==> config.mk <==
export PLATFORM = ihp-sg13g2
export DESIGN_NAME = corr_score_engine
export DESIGN_NICKNAME = d
export VERILOG_FILES = /design/src/rtl/corr_pkg.sv /design/src/rtl/corr_rd_align.sv /design/src/rtl/corr_score_engine.sv
export SDC_FILE = /design/constraint.sdc
export NUM_CORES = 1
export LEC_CHECK = 0
export BUFFER_PORTS_ARGS = -buffer_cell sg13g2_buf_2
export CAP_MARGIN = 15
export CORE_ASPECT_RATIO = 0.75
export CORE_MARGIN = 25
export CORE_UTILIZATION = 55
export DETAILED_ROUTE_END_ITERATION = 6
export PLACE_DENSITY = 0.76
export SLEW_MARGIN = 20
export SYNTH_ARGS = -nofsm -noshare
export SYNTH_HDL_FRONTEND = slang
export SYNTH_SLANG_ARGS = --single-unit
==> constraint.sdc <==
create_clock -name iCLK -period 5.2 [get_ports iCLK]
set_input_delay 0.52 -clock iCLK [delete_from_list [all_inputs] [get_ports iCLK]]
set_output_delay 0.52 -clock iCLK [all_outputs]
set_load 0.01 [all_outputs]
==> src/rtl/corr_pkg.sv <==
// Shared types and arithmetic helpers for the template-correlation scorer.
// Helpers operate at MAX_W bits; callers zero-extend narrower operands.
package corr_pkg;

    typedef enum logic [1:0] {
        IDLE  = 2'd0,
        ISSUE = 2'd1,
        DRAIN = 2'd2,
        DONE  = 2'd3
    } state_e;

    localparam logic MODE_SIM = 1'b0;
    localparam logic MODE_SAD = 1'b1;

    localparam int MAX_W = 32;

    function automatic logic [MAX_W-1:0] absdiff(input logic [MAX_W-1:0] a,
                                                 input logic [MAX_W-1:0] b);
        logic [MAX_W-1:0] r;
        if (a >= b) begin
            r = a - b;
        end else begin
            r = b - a;
        end
        return r;
    endfunction

    // The extra carry bit lets the sum be compared against the limit without wrapping.
    function automatic logic [MAX_W-1:0] sat_add(input logic [MAX_W-1:0] acc,
                                                 input logic [MAX_W-1:0] term,
                                                 input logic [MAX_W-1:0] limit);
        logic [MAX_W:0]   sum;
        logic [MAX_W-1:0] r;
        sum = {1'b0, acc} + {1'b0, term};
        if (sum > {1'b0, limit}) begin
            r = limit;
        end else begin
            r = sum[MAX_W-1:0];
        end
        return r;
    endfunction

endpackage

==> src/rtl/corr_rd_align.sv <==
// Valid pipeline that marks which cycles carry read data for an issued address.
module corr_rd_align #(
    parameter int DEPTH = 2
) (
    input  logic iCLK,
    input  logic iRST_N,
    input  logic valid_i,
    output logic valid_o
);

    logic [DEPTH-1:0] shift_q;

    // Shift the address-valid flag along with the memory read latency.
    always_ff @(posedge iCLK or negedge iRST_N) begin
        if (!iRST_N) begin
            shift_q <= {DEPTH{1'b0}};
        end else begin
            shift_q[0] <= valid_i;
            for (int i = 1; i < DEPTH; i++) begin
                shift_q[i] <= shift_q[i-1];
            end
        end
    end

    assign valid_o = shift_q[DEPTH-1];

endmodule

==> src/rtl/corr_score_engine.sv <==
// Window-vs-template correlation scorer (similarity or SAD) with a
// start/done handshake and running best-match tracking across runs.
module corr_score_engine
    import corr_pkg::*;
#(
    parameter int PIX_W   = 10,
    parameter int WIN_W   = 64,
    parameter int WIN_H   = 48,
    parameter int COORD_W = 13,
    parameter int RD_LAT  = 2,
    parameter int SCORE_W = 32
) (
    input  logic               iCLK,
    input  logic               iRST_N,
    input  logic               iStart,
    input  logic               iMode,
    input  logic               iClearBest,
    input  logic [COORD_W-1:0] iXstart,
    input  logic [COORD_W-1:0] iYstart,
    output logic [COORD_W-1:0] oX_sram,
    output logic [COORD_W-1:0] oY_sram,
    output logic [COORD_W-1:0] oX_search,
    output logic [COORD_W-1:0] oY_search,
    output logic               oRd_en,
    input  logic [PIX_W-1:0]   reading_sram,
    input  logic [PIX_W-1:0]   reading_search,
    output logic               oBusy,
    output logic               oDone,
    output logic [SCORE_W-1:0] oScore,
    output logic               oBestValid,
    output logic [SCORE_W-1:0] oBestScore,
    output logic [COORD_W-1:0] oBestX,
    output logic [COORD_W-1:0] oBestY
);

    localparam logic [COORD_W-1:0] X_LAST    = COORD_W'(WIN_W - 1);
    localparam logic [COORD_W-1:0] Y_LAST    = COORD_W'(WIN_H - 1);
    localparam int                 DCNT_W    = (RD_LAT > 1) ? $clog2(RD_LAT) : 1;
    localparam logic [DCNT_W-1:0]  D_LAST    = DCNT_W'(RD_LAT - 1);
    localparam logic [MAX_W-1:0]   SAT_LIMIT = MAX_W'({SCORE_W{1'b1}});

    state_e               state_q, state_d;
    logic [COORD_W-1:0]   x_q, y_q, sx_q, sy_q, xs_q, ys_q;
    logic                 mode_q;
    logic [DCNT_W-1:0]    drain_q;
    logic [SCORE_W-1:0]   acc_q, acc_d;
    logic [SCORE_W-1:0]   score_q, best_score_q;
    logic [COORD_W-1:0]   best_x_q, best_y_q;
    logic                 done_q, best_valid_q;
    logic                 busy_s, rd_en_s, valid_s, last_addr_s, finish_s, better_s;
    logic [MAX_W-1:0]     ad_full_s, acc_sum_s, unused_bits_s;
    logic [PIX_W-1:0]     ad_s, term_s;

    corr_rd_align #(
        .DEPTH(RD_LAT)
    ) u_rd_align (
        .iCLK   (iCLK),
        .iRST_N (iRST_N),
        .valid_i(rd_en_s),
        .valid_o(valid_s)
    );

    assign last_addr_s = (x_q == X_LAST) && (y_q == Y_LAST);

    // State register.
    always_ff @(posedge iCLK or negedge iRST_N) begin
        if (!iRST_N) begin
            state_q <= IDLE;
        end else begin
            state_q <= state_d;
        end
    end

    // Next-state logic.
    always_comb begin
        state_d = state_q;
        case (state_q)
            IDLE:    if (iStart)              state_d = ISSUE; else state_d = IDLE;
            ISSUE:   if (last_addr_s)         state_d = DRAIN; else state_d = ISSUE;
            DRAIN:   if (drain_q == D_LAST)   state_d = DONE;  else state_d = DRAIN;
            DONE:    state_d = IDLE;
            default: state_d = IDLE;
        endcase
    end

    // State-decoded outputs.
    always_comb begin
        busy_s  = 1'b0;
        rd_en_s = 1'b0;
        case (state_q)
            IDLE:    busy_s = 1'b0;
            ISSUE:   begin busy_s = 1'b1; rd_en_s = 1'b1; end
            DRAIN:   busy_s = 1'b1;
            DONE:    busy_s = 1'b1;
            default: busy_s = 1'b0;
        endcase
    end

    // Raster address counters; frame addresses wrap at COORD_W bits.
    always_ff @(posedge iCLK or negedge iRST_N) begin
        if (!iRST_N) begin
            x_q     <= {COORD_W{1'b0}};
            y_q     <= {COORD_W{1'b0}};
            sx_q    <= {COORD_W{1'b0}};
            sy_q    <= {COORD_W{1'b0}};
            xs_q    <= {COORD_W{1'b0}};
            ys_q    <= {COORD_W{1'b0}};
            mode_q  <= MODE_SIM;
            drain_q <= {DCNT_W{1'b0}};
        end else begin
            case (state_q)
                IDLE: begin
                    if (iStart) begin
                        x_q     <= {COORD_W{1'b0}};
                        y_q     <= {COORD_W{1'b0}};
                        sx_q    <= iXstart;
                        sy_q    <= iYstart;
                        xs_q    <= iXstart;
                        ys_q    <= iYstart;
                        mode_q  <= iMode;
                        drain_q <= {DCNT_W{1'b0}};
                    end else begin
                        mode_q  <= mode_q;
                    end
                end
                ISSUE: begin
                    if (last_addr_s) begin
                        x_q <= x_q;
                    end else if (x_q == X_LAST) begin
                        x_q  <= {COORD_W{1'b0}};
                        sx_q <= xs_q;
                        y_q  <= y_q + COORD_W'(1);
                        sy_q <= sy_q + COORD_W'(1);
                    end else begin
                        x_q  <= x_q + COORD_W'(1);
                        sx_q <= sx_q + COORD_W'(1);
                    end
                end
                DRAIN:   drain_q <= drain_q + DCNT_W'(1);
                default: drain_q <= drain_q;
            endcase
        end
    end

    // Similarity term is (2^PIX_W-1)-|a-b|, i.e. the bitwise inverse of |a-b|.
    assign ad_full_s     = absdiff(MAX_W'(reading_sram), MAX_W'(reading_search));
    assign ad_s          = ad_full_s[PIX_W-1:0];
    assign term_s        = (mode_q == MODE_SAD) ? ad_s : ~ad_s;
    assign acc_sum_s     = sat_add(MAX_W'(acc_q), MAX_W'(term_s), SAT_LIMIT);
    assign unused_bits_s = ad_full_s ^ acc_sum_s;

    // Accumulator next value: cleared on accepted start, else adds aligned terms.
    always_comb begin
        acc_d = acc_q;
        if (state_q == IDLE) begin
            if (iStart) begin
                acc_d = {SCORE_W{1'b0}};
            end else begin
                acc_d = acc_q;
            end
        end else if (valid_s) begin
            acc_d = acc_sum_s[SCORE_W-1:0];
        end else begin
            acc_d = acc_q;
        end
    end

    assign finish_s = (state_q == DRAIN) && (state_d == DONE);
    assign better_s = (mode_q == MODE_SAD) ? (acc_d < best_score_q) : (acc_d > best_score_q);

    // Score capture and best-match tracking; results are valid while oDone is high.
    always_ff @(posedge iCLK or negedge iRST_N) begin
        if (!iRST_N) begin
            acc_q        <= {SCORE_W{1'b0}};
            score_q      <= {SCORE_W{1'b0}};
            done_q       <= 1'b0;
            best_valid_q <= 1'b0;
            best_score_q <= {SCORE_W{1'b0}};
            best_x_q     <= {COORD_W{1'b0}};
            best_y_q     <= {COORD_W{1'b0}};
        end else begin
            acc_q <= acc_d;
            if (finish_s) begin
                score_q <= acc_d;
                done_q  <= 1'b1;
                if (!best_valid_q || better_s) begin
                    best_valid_q <= 1'b1;
                    best_score_q <= acc_d;
                    best_x_q     <= xs_q;
                    best_y_q     <= ys_q;
                end else begin
                    best_valid_q <= best_valid_q;
                end
            end else begin
                done_q <= 1'b0;
                if ((state_q == IDLE) && iClearBest) begin
                    best_valid_q <= 1'b0;
                    best_score_q <= {SCORE_W{1'b0}};
                    best_x_q     <= {COORD_W{1'b0}};
                    best_y_q     <= {COORD_W{1'b0}};
                end else begin
                    best_valid_q <= best_valid_q;
                end
            end
        end
    end

    assign oX_sram    = sx_q;
    assign oY_sram    = sy_q;
    assign oX_search  = x_q;
    assign oY_search  = y_q;
    assign oRd_en     = rd_en_s;
    assign oBusy      = busy_s;
    assign oDone      = done_q;
    assign oScore     = score_q;
    assign oBestValid = best_valid_q;
    assign oBestScore = best_score_q;
    assign oBestX     = best_x_q;
    assign oBestY     = best_y_q;

endmodule

==> results.ini, run 1 <==
[finish]
finish.utilization = 0.634
design_area_sq_mm = 0.0271
diodes = 0
final_nets = 1864
area_delta_synth_final_pct = 12.6
multiInputGateArea_sq_mm = 0.0121
final_cell_mix = dfrbpq_1 (208), buf_2 (202), buf_1 (131), mux2_1 (128), o21ai_1 (123)
ff_latch_area_sq_mm = 0.0102
drive_gt1_frac = 0.140
nFillCells = 2168
final_cells = 1813
final_common_cell = dfrbpq_1

[setup_path]
crit_required_ns = 5.38
crit_path_frequent_cell = buf_1
reg2reg_to = oBestScore[22]
cpPeakStageDelay_ns = 0.34
cp_num_buf_inv = 7
reg2reg_from = mode_q
arrival_ns = 5.12
cp_slowest_cell = or4_1
critPathKind = in -> reg
r2r_slack_ns = 0.75
r2r_cells = 23
critPathCaptureType = flop
cp_top_family = simple AND/OR/NAND/NOR gates
critPathLaunchType = input pin
critPathMaxFanout = 7

[timing]
tightestPinTransition_ns = 0.450
hold_viol_final = 0
fin_crit_sh = 0.951
drv_fanout = 0
clock.fmax_mhz = 202
setup_viol = 0
rsz0062_at_grt = no
drv_slew = 0
finalClockSkew_ns = 0.00515
min_period_ns = 4.94
relSlewSlack = 0.820
setup_slack_ns = 0.255

[clock_tree]
clk_latency_ns = 0.30
cts.sinks = 208
clkTransAtPathRegs_ns = 0.03
htree_levels = 2
cts_setup_buffers = 0
ctsRootBufferMaster = buf_8
postCtsHoldBufs = 0
tritoncts = built
cts_buffer_depth = 3
post_cts_resize_count = 0
cts_buffers = 31

[synth]
synth_cells = 1566
syn_avg_cell_area_sq_um = 15.4
syn_area_sq_mm = 0.0241
synth.distinct_cells = 38
synth_warnings = 1
dominantRegCellSynth = dfrbpq_1
synth_nets = 1617
seq_area_frac_synth = 0.423
yosys_register_bits = 208

[hold_path]
whs_endpoint = u_rd_align.shift_q[1]
holdPathStages = 0
hp-start = u_rd_align.shift_q[0]
hp-class = reg -> reg

[place]
pre_cts_ws_ns = -0.133
dpl-instance-area_sq_mm = 0.0257
port-buffer-count = 196
place_congestion = 0.553
dpl.hpwl_microns = 44500
placedCellCount = 1778

[die]
taps = 0
start_util = 0.563
dieWidth_microns = 292
ios = 197
fp-row-count = 47
fp.dieH_microns = 231
die-area_sq_mm = 0.0675
coreArea_sq_mm = 0.0428

[power]
peakVddDrop_mv = 3.96
finalPower_mw = 5.11
p_leak_nw = 1140
power_density_mw_per_mm2 = 188

[routing]
routed_wl_microns = 55700
dr.pass1.iters = 5
drc = 0
via_per_inst = 6.72
vias = 12175
routedWlPerCell_microns = 30.7
ant_nets = 0
drt_iter0_drc = 863

[grt]
grt_pass1_wl_microns = 85000
grt.overflow.total = 0
grt_pass1_vias = 12179
grt_max_degree = 9
grt_use_total = 0.105
antenna_found_initial = 0

[flow_run]
cap_violations = 0

[status]
status = complete, no violations

[power breakdown]
group	switching, mW	total (mW)	internal [mW]
sequential	0.116	2.45	2.33
combinational	0.839	1.35	0.509
clock	0.464	1.31	0.848
[Yosys cell counts, types with 2 or more instances]
master,number,area share
nand2_2,2,0.00090
nor4_1,23,0.010
xor2_1,25,0.015
nand3_1,44,0.017
buf_2,12,0.0045
a21o_1,16,0.0084
mux2_1,128,0.096
nor2_1,122,0.037
a22oi_1,41,0.018
mux2_2,2,0.0017
dfrbpq_1,208,0.42
and3_1,15,0.0079
buf_8,3,0.0029
nand2b_1,31,0.012
nor2b_1,18,0.0068
nor4_2,2,0.0018
nand2_1,122,0.037
buf_16,4,0.0075
nor2b_2,2,0.0011
a221oi_1,52,0.031
buf_1,90,0.027
buf_4,14,0.0084
or3_1,8,0.0042
nor3_1,48,0.018
o21ai_1,123,0.046
a21oi_1,88,0.033
or2_1,15,0.0056
or4_1,9,0.0054
a21oi_2,4,0.0024
nand3b_1,5,0.0026
nand4_1,28,0.013
xnor2_1,47,0.028
and4_1,8,0.0048
inv_1,109,0.025
and2_1,95,0.036
[logic make-up after synthesis]
group,after synthesis,share of synthesized area
compound gates,324,0.140
xor+xnor,72,0.0433
buf+inv,233,0.0754
flops,208,0.423
mux,130,0.0980
simple gates,599,0.221
[final cells by class]
cell class,count,area share
clock buffer,33,0.0511
inverter,110,0.0221
multi-input combinational,1125,0.446
sequential,208,0.375
timing repair buffer,337,0.105
[worst max-delay path by stage]
stage	from	endpoint	slack, ns	cells past startpoint
CTS	reading_search[0]	oBestScore[22]	0.17	27
global placement	reading_search[0]	oBestX[2]	0.17	27
floorplan	reading_search[0]	oBestScore[26]	1.07	31
detailed placement	reading_search[0]	oBestScore[22]	-0.13	27
finish	reading_search[0]	oBestScore[22]	0.26	27
global route	reading_sram[2]	oBestX[0]	0.03	27
[per-layer routing]
layer   track usage  wire [microns]
Metal2        0.245           27600
Metal3        0.180           26200
Metal4     0.000631            1730
Metal5            0              96
[registers in the layout, indices dropped and copies added (netlist names)]
| signal | count |
|---|---|
| acc_q | 32 |
| drain_q | 1 |
| mode_q | 1 |
| oBestScore | 32 |
| oBestValid | 1 |
| oBestX | 13 |
| oBestY | 13 |
| oDone | 1 |
| oScore | 32 |
| oX_search | 13 |
| oX_sram | 13 |
| oY_search | 13 |
| oY_sram | 13 |
| state_q | 2 |
| u_rd_align.shift_q | 2 |
| xs_q | 13 |
| ys_q | 13 |
[through the flow]
| step | hold WS [ns] | setup TNS [ns] |
|---|---|---|
| floorplan | 0.184 | 0 |
| global placement | 0.185 | 0 |
| detailed placement | 0.193 | -4.98 |
| CTS | 0.205 | 0 |
| global route | 0.208 | 0 |
| finish | 0.200 | 0 |
Note: power is estimated with default switching activity, not from simulation.
==> run 2: changes to the inputs <==
- CORE_UTILIZATION: 55 -> 50
- PLACE_DENSITY: 0.76 -> 0.7
==> results.ini, run 2 (synthesis gave the netlist of run 1 again) <==
[finish]
area_delta_synth_final_pct = 13.1
nFillCells = 2511
multiInputGateArea_sq_mm = 0.0121
final_cell_mix = dfrbpq_1 (208), buf_2 (201), buf_1 (135), mux2_1 (128), o21ai_1 (123)
diodes = 0
ff_latch_area_sq_mm = 0.0102
design_area_sq_mm = 0.0273
drive_gt1_frac = 0.142
final_common_cell = dfrbpq_1
final_nets = 1873

[die]
die-area_sq_mm = 0.0729
fp.dieH_microns = 240
taps = 0
fp-row-count = 49
start_util = 0.515
ios = 197
dieWidth_microns = 304
coreArea_sq_mm = 0.0469

[clock_tree]
cts_buffers = 31
ctsRootBufferMaster = buf_8
post_cts_resize_count = 0
postCtsHoldBufs = 0
tritoncts = built
clkTransAtPathRegs_ns = 0.03
htree_levels = 2
cts.sinks = 208
clk_latency_ns = 0.31
cts_buffer_depth = 3
cts_setup_buffers = 0

[place]
dpl-instance-area_sq_mm = 0.0258
port-buffer-count = 196
place_congestion = 0.553
dpl.hpwl_microns = 44700

[setup_path]
critPathKind = in -> reg
r2r_slack_ns = 0.81
crit_path_frequent_cell = a221oi_1
critPathCaptureType = flop
arrival_ns = 5.10
critPathMaxFanout = 8
cpPeakStageDelay_ns = 0.28
crit_required_ns = 5.37
cp_num_buf_inv = 8
cp_slowest_cell = a221oi_1
cp_top_family = compound AO/OA/AOI/OAI gates
critPathLaunchType = input pin

[grt]
grt.overflow.total = 0
grt_use_total = 0.0966
grt_pass1_vias = 12128
grt_max_degree = 9
grt_pass1_wl_microns = 84700
antenna_found_initial = 0

[power]
p_leak_nw = 1390
comb_power_share = 0.264
finalPower_mw = 5.11
clock_power_share = 0.257
p_int_mw = 3.70
peakVddDrop_mv = 2.13
power_density_mw_per_mm2 = 187
p_sw_frac = 0.277
p_switching_mw = 1.41
seqPwrFrac = 0.479

[routing]
wl_metal3_microns = 27100
routedWlPerCell_microns = 30.7
routed_wl_microns = 55900
metal2_length_microns = 27100
wl_metal4_microns = 1490
dr.pass1.iters = 6
drt_iter0_drc = 781
vias = 11931
drc = 0
via_per_inst = 6.55
ant_nets = 0

[timing]
rsz0062_at_grt = no
min_period_ns = 4.92
hold_viol_final = 0
clock.fmax_mhz = 203
setup_viol = 0
finalClockSkew_ns = 0.0176
relSlewSlack = 0.852
drv_slew = 0
fin_crit_sh = 0.946
fin_tns_setup_ns = 0
drv_fanout = 0
tightestPinTransition_ns = 0.371

[flow_run]
cap_violations = 0

[hold_path]
hp-class = reg -> reg

[status]
status = complete, no violations

## run 2: cell count changes in the layout (fill, tap and decap cells not counted)
cell / previous run / this run
buf_1: 131 / 135
buf_8: 7 / 9
buf_2: 202 / 201
buf_4: 2 / 6
## run 2: final cells by class
cell class,instances,area share
Inverter,110,0.0220
Timing Repair Buffer,346,0.109
Sequential cell,208,0.374
Multi-Input combinational cell,1125,0.444
Clock buffer,33,0.0509
## run 2: final timing paths
check / startpoint / endpoint / cells after the start
setup / recovery: reading_search[8] / oBestY[7] / 28
setup reg to reg: mode_q / oBestY[7] / 24
hold / removal: u_rd_align.shift_q[0] / u_rd_align.shift_q[1] / 0
hold reg to reg: u_rd_align.shift_q[0] / u_rd_align.shift_q[1] / 0
min in group asynchronous: iRST_N / oY_search[7] / 1
max in group asynchronous: iRST_N / acc_q[8] / 7
## run 2: metal layers
layer	share of wire	global-route usage
Metal5	0.0034	0.000513
Metal4	0.027	0.00257
Metal3	0.49	0.171
Metal2	0.48	0.217
## run 2: power by group through the flow
stage	Combinational [mW]	Sequential, mW	Clock [mW]
final	1.35	2.45	1.32
after global routing	1.48	2.46	1.38
after CTS	1.31	2.44	1.32
after detailed placement	1.30	2.46	0
after global placement	1.28	2.46	0
after floorplan	1.01	2.41	0
## run 2: per-stage QoR
stage	setup WS [ns]	utilization	cells	hold slack, ns
floorplan	1.07	-	1566	0.184
global route	0.00373	0.582	1822	0.189
global placement	0.0135	0.551	1783	0.187
CTS	0.160	0.581	1816	0.187
detailed placement	-0.114	0.551	1783	0.186
finish	0.278	0.582	1822	0.186
==> run 3: changes to the inputs <==
- CTS_BUF_LIST: default -> sg13g2_buf_4 sg13g2_buf_8
==> results.ini, run 3 (synthesis gave the netlist of run 1 again) <==
[timing]
tightestPinTransition_ns = 0.419
holdWs_ns = 0.201
relSlewSlack = 0.833
clock.fmax_mhz = 206
fin_crit_sh = 0.935
finalClockSkew_ns = 0.0142
setup_viol = 0
hold_viol_final = 0
rsz0062_at_grt = no
min_period_ns = 4.86
drv_slew = 0
fin_tns_setup_ns = 0
setup_slack_ns = 0.338
drv_fanout = 0

[die]
die-area_sq_mm = 0.0729
taps = 0
coreArea_sq_mm = 0.0469
ios = 197
fp-row-count = 49
fp.dieH_microns = 240
start_util = 0.515
dieWidth_microns = 304

[grt]
grt_max_degree = 9
grt.overflow.total = 0
grt_pass1_wl_microns = 84100
use_metal2 = 0.215
metal4_usage = 0.00216
antenna_found_initial = 0
busiest_layer = Metal2
grt_use_total = 0.0961
grt_util_metal3 = 0.171
grt_pass1_vias = 12096

[setup_path]
reg2reg_from = mode_q
critPathMaxFanout = 7
cp_slowest_cell = or4_1
critPathCaptureType = flop
r2r_cells = 23
cp_num_buf_inv = 8
crit_path_frequent_cell = a221oi_1
crit_required_ns = 5.35
critPathKind = in -> reg
cp_top_family = simple AND/OR/NAND/NOR gates
r2r_slack_ns = 0.97
cpPeakStageDelay_ns = 0.34
critPathLaunchType = input pin
reg2reg_to = oBestY[8]
cp.depth = 28
arrival_ns = 5.02

[hold_path]
whs_endpoint = u_rd_align.shift_q[1]
hp-class = reg -> reg
hp-start = u_rd_align.shift_q[0]
holdPathStages = 0

[finish]
drive_gt1_frac = 0.142
final_cell_mix = dfrbpq_1 (208), buf_2 (200), buf_1 (137), mux2_1 (128), o21ai_1 (123)
final_common_cell = dfrbpq_1
final_nets = 1875
diodes = 0
nFillCells = 2575
final_cells = 1825
area_delta_synth_final_pct = 10.7

[status]
status = complete, no violations

[clock_tree]
ctsRootBufferMaster = buf_8
clk_latency_ns = 0.28
cts.sinks = 208
postCtsHoldBufs = 0
cts_buffers = 32
tritoncts = built
cts_buffer_depth = 3
clkTransAtPathRegs_ns = 0.04
htree_levels = 2

[power]
peakVddDrop_mv = 3.25
power_density_mw_per_mm2 = 175
p_leak_nw = 1400

[routing]
via_per_inst = 6.52
metal2_length_microns = 26800
drt_iter0_drc = 756
ant_nets = 0
vias = 11907
routedWlPerCell_microns = 30.4
routed_wl_microns = 55500
drc = 0
wl_metal4_microns = 1610
wl_metal3_microns = 27000
dr.pass1.iters = 4

[place]
dpl.hpwl_microns = 44700
place_congestion = 0.553
port-buffer-count = 196
pre_cts_ws_ns = -0.114
placedCellCount = 1783

[flow_run]
cap_violations = 0

## run 3: report_power, final
part           switching, mW  total [mW]  internal [mW]
combinational          0.831        1.35          0.517
clock                  0.406       0.879          0.472
sequential             0.113        2.44           2.33
total                   1.35        4.67           3.32
## run 3: what timing repair did
action,in CTS,in global routing
gates resized for setup,0,0
setup buffers,0,7
setup endpoints to repair,0,58
## run 3: final cells by class
cell class	instances	area, sq um	share of cell area
multi-input cells	1125	12100	0.454
flip-flops and latches	208	10200	0.382
repair buffers	347	2990	0.112
clock buffers	33	778	0.0292
inverters	110	601	0.0225
clock inverters	2	25.4	0.000952
## run 3: per-stage QoR
| step | area [sq um] | util | total power [mW] |
|---|---|---|---|
| after floorplan | 24100 | - | 3.42 |
| after global placement | 25800 | 0.551 | 3.74 |
| after detailed placement | 25800 | 0.551 | 3.76 |
| after CTS | 26600 | 0.569 | 4.64 |
| after global routing | 26700 | 0.570 | 4.88 |
| final | 26700 | 0.570 | 4.67 |
## run 3: how the worst max path moves through the flow
stage / start / endpoint / slack, ns
final: reading_search[8] / oBestY[8] / 0.34
after global routing: reading_search[8] / oBestY[8] / 0.03
after CTS: reading_search[2] / oBestY[8] / 0.13
after detailed placement: reading_search[2] / oBestY[7] / -0.11
after global placement: reading_sram[2] / oBestY[7] / 0.01
after floorplan: reading_search[0] / oBestScore[26] / 1.07
## run 3: per-layer routing
| metal | vias to the layer above | part of all wire |
|---|---|---|
| Metal3 | 328 | 0.49 |
| Metal1 | 6107 | - |
| Metal4 | 15 | 0.029 |
| Metal2 | 5457 | 0.48 |
| Metal5 | - | 0.0017 |
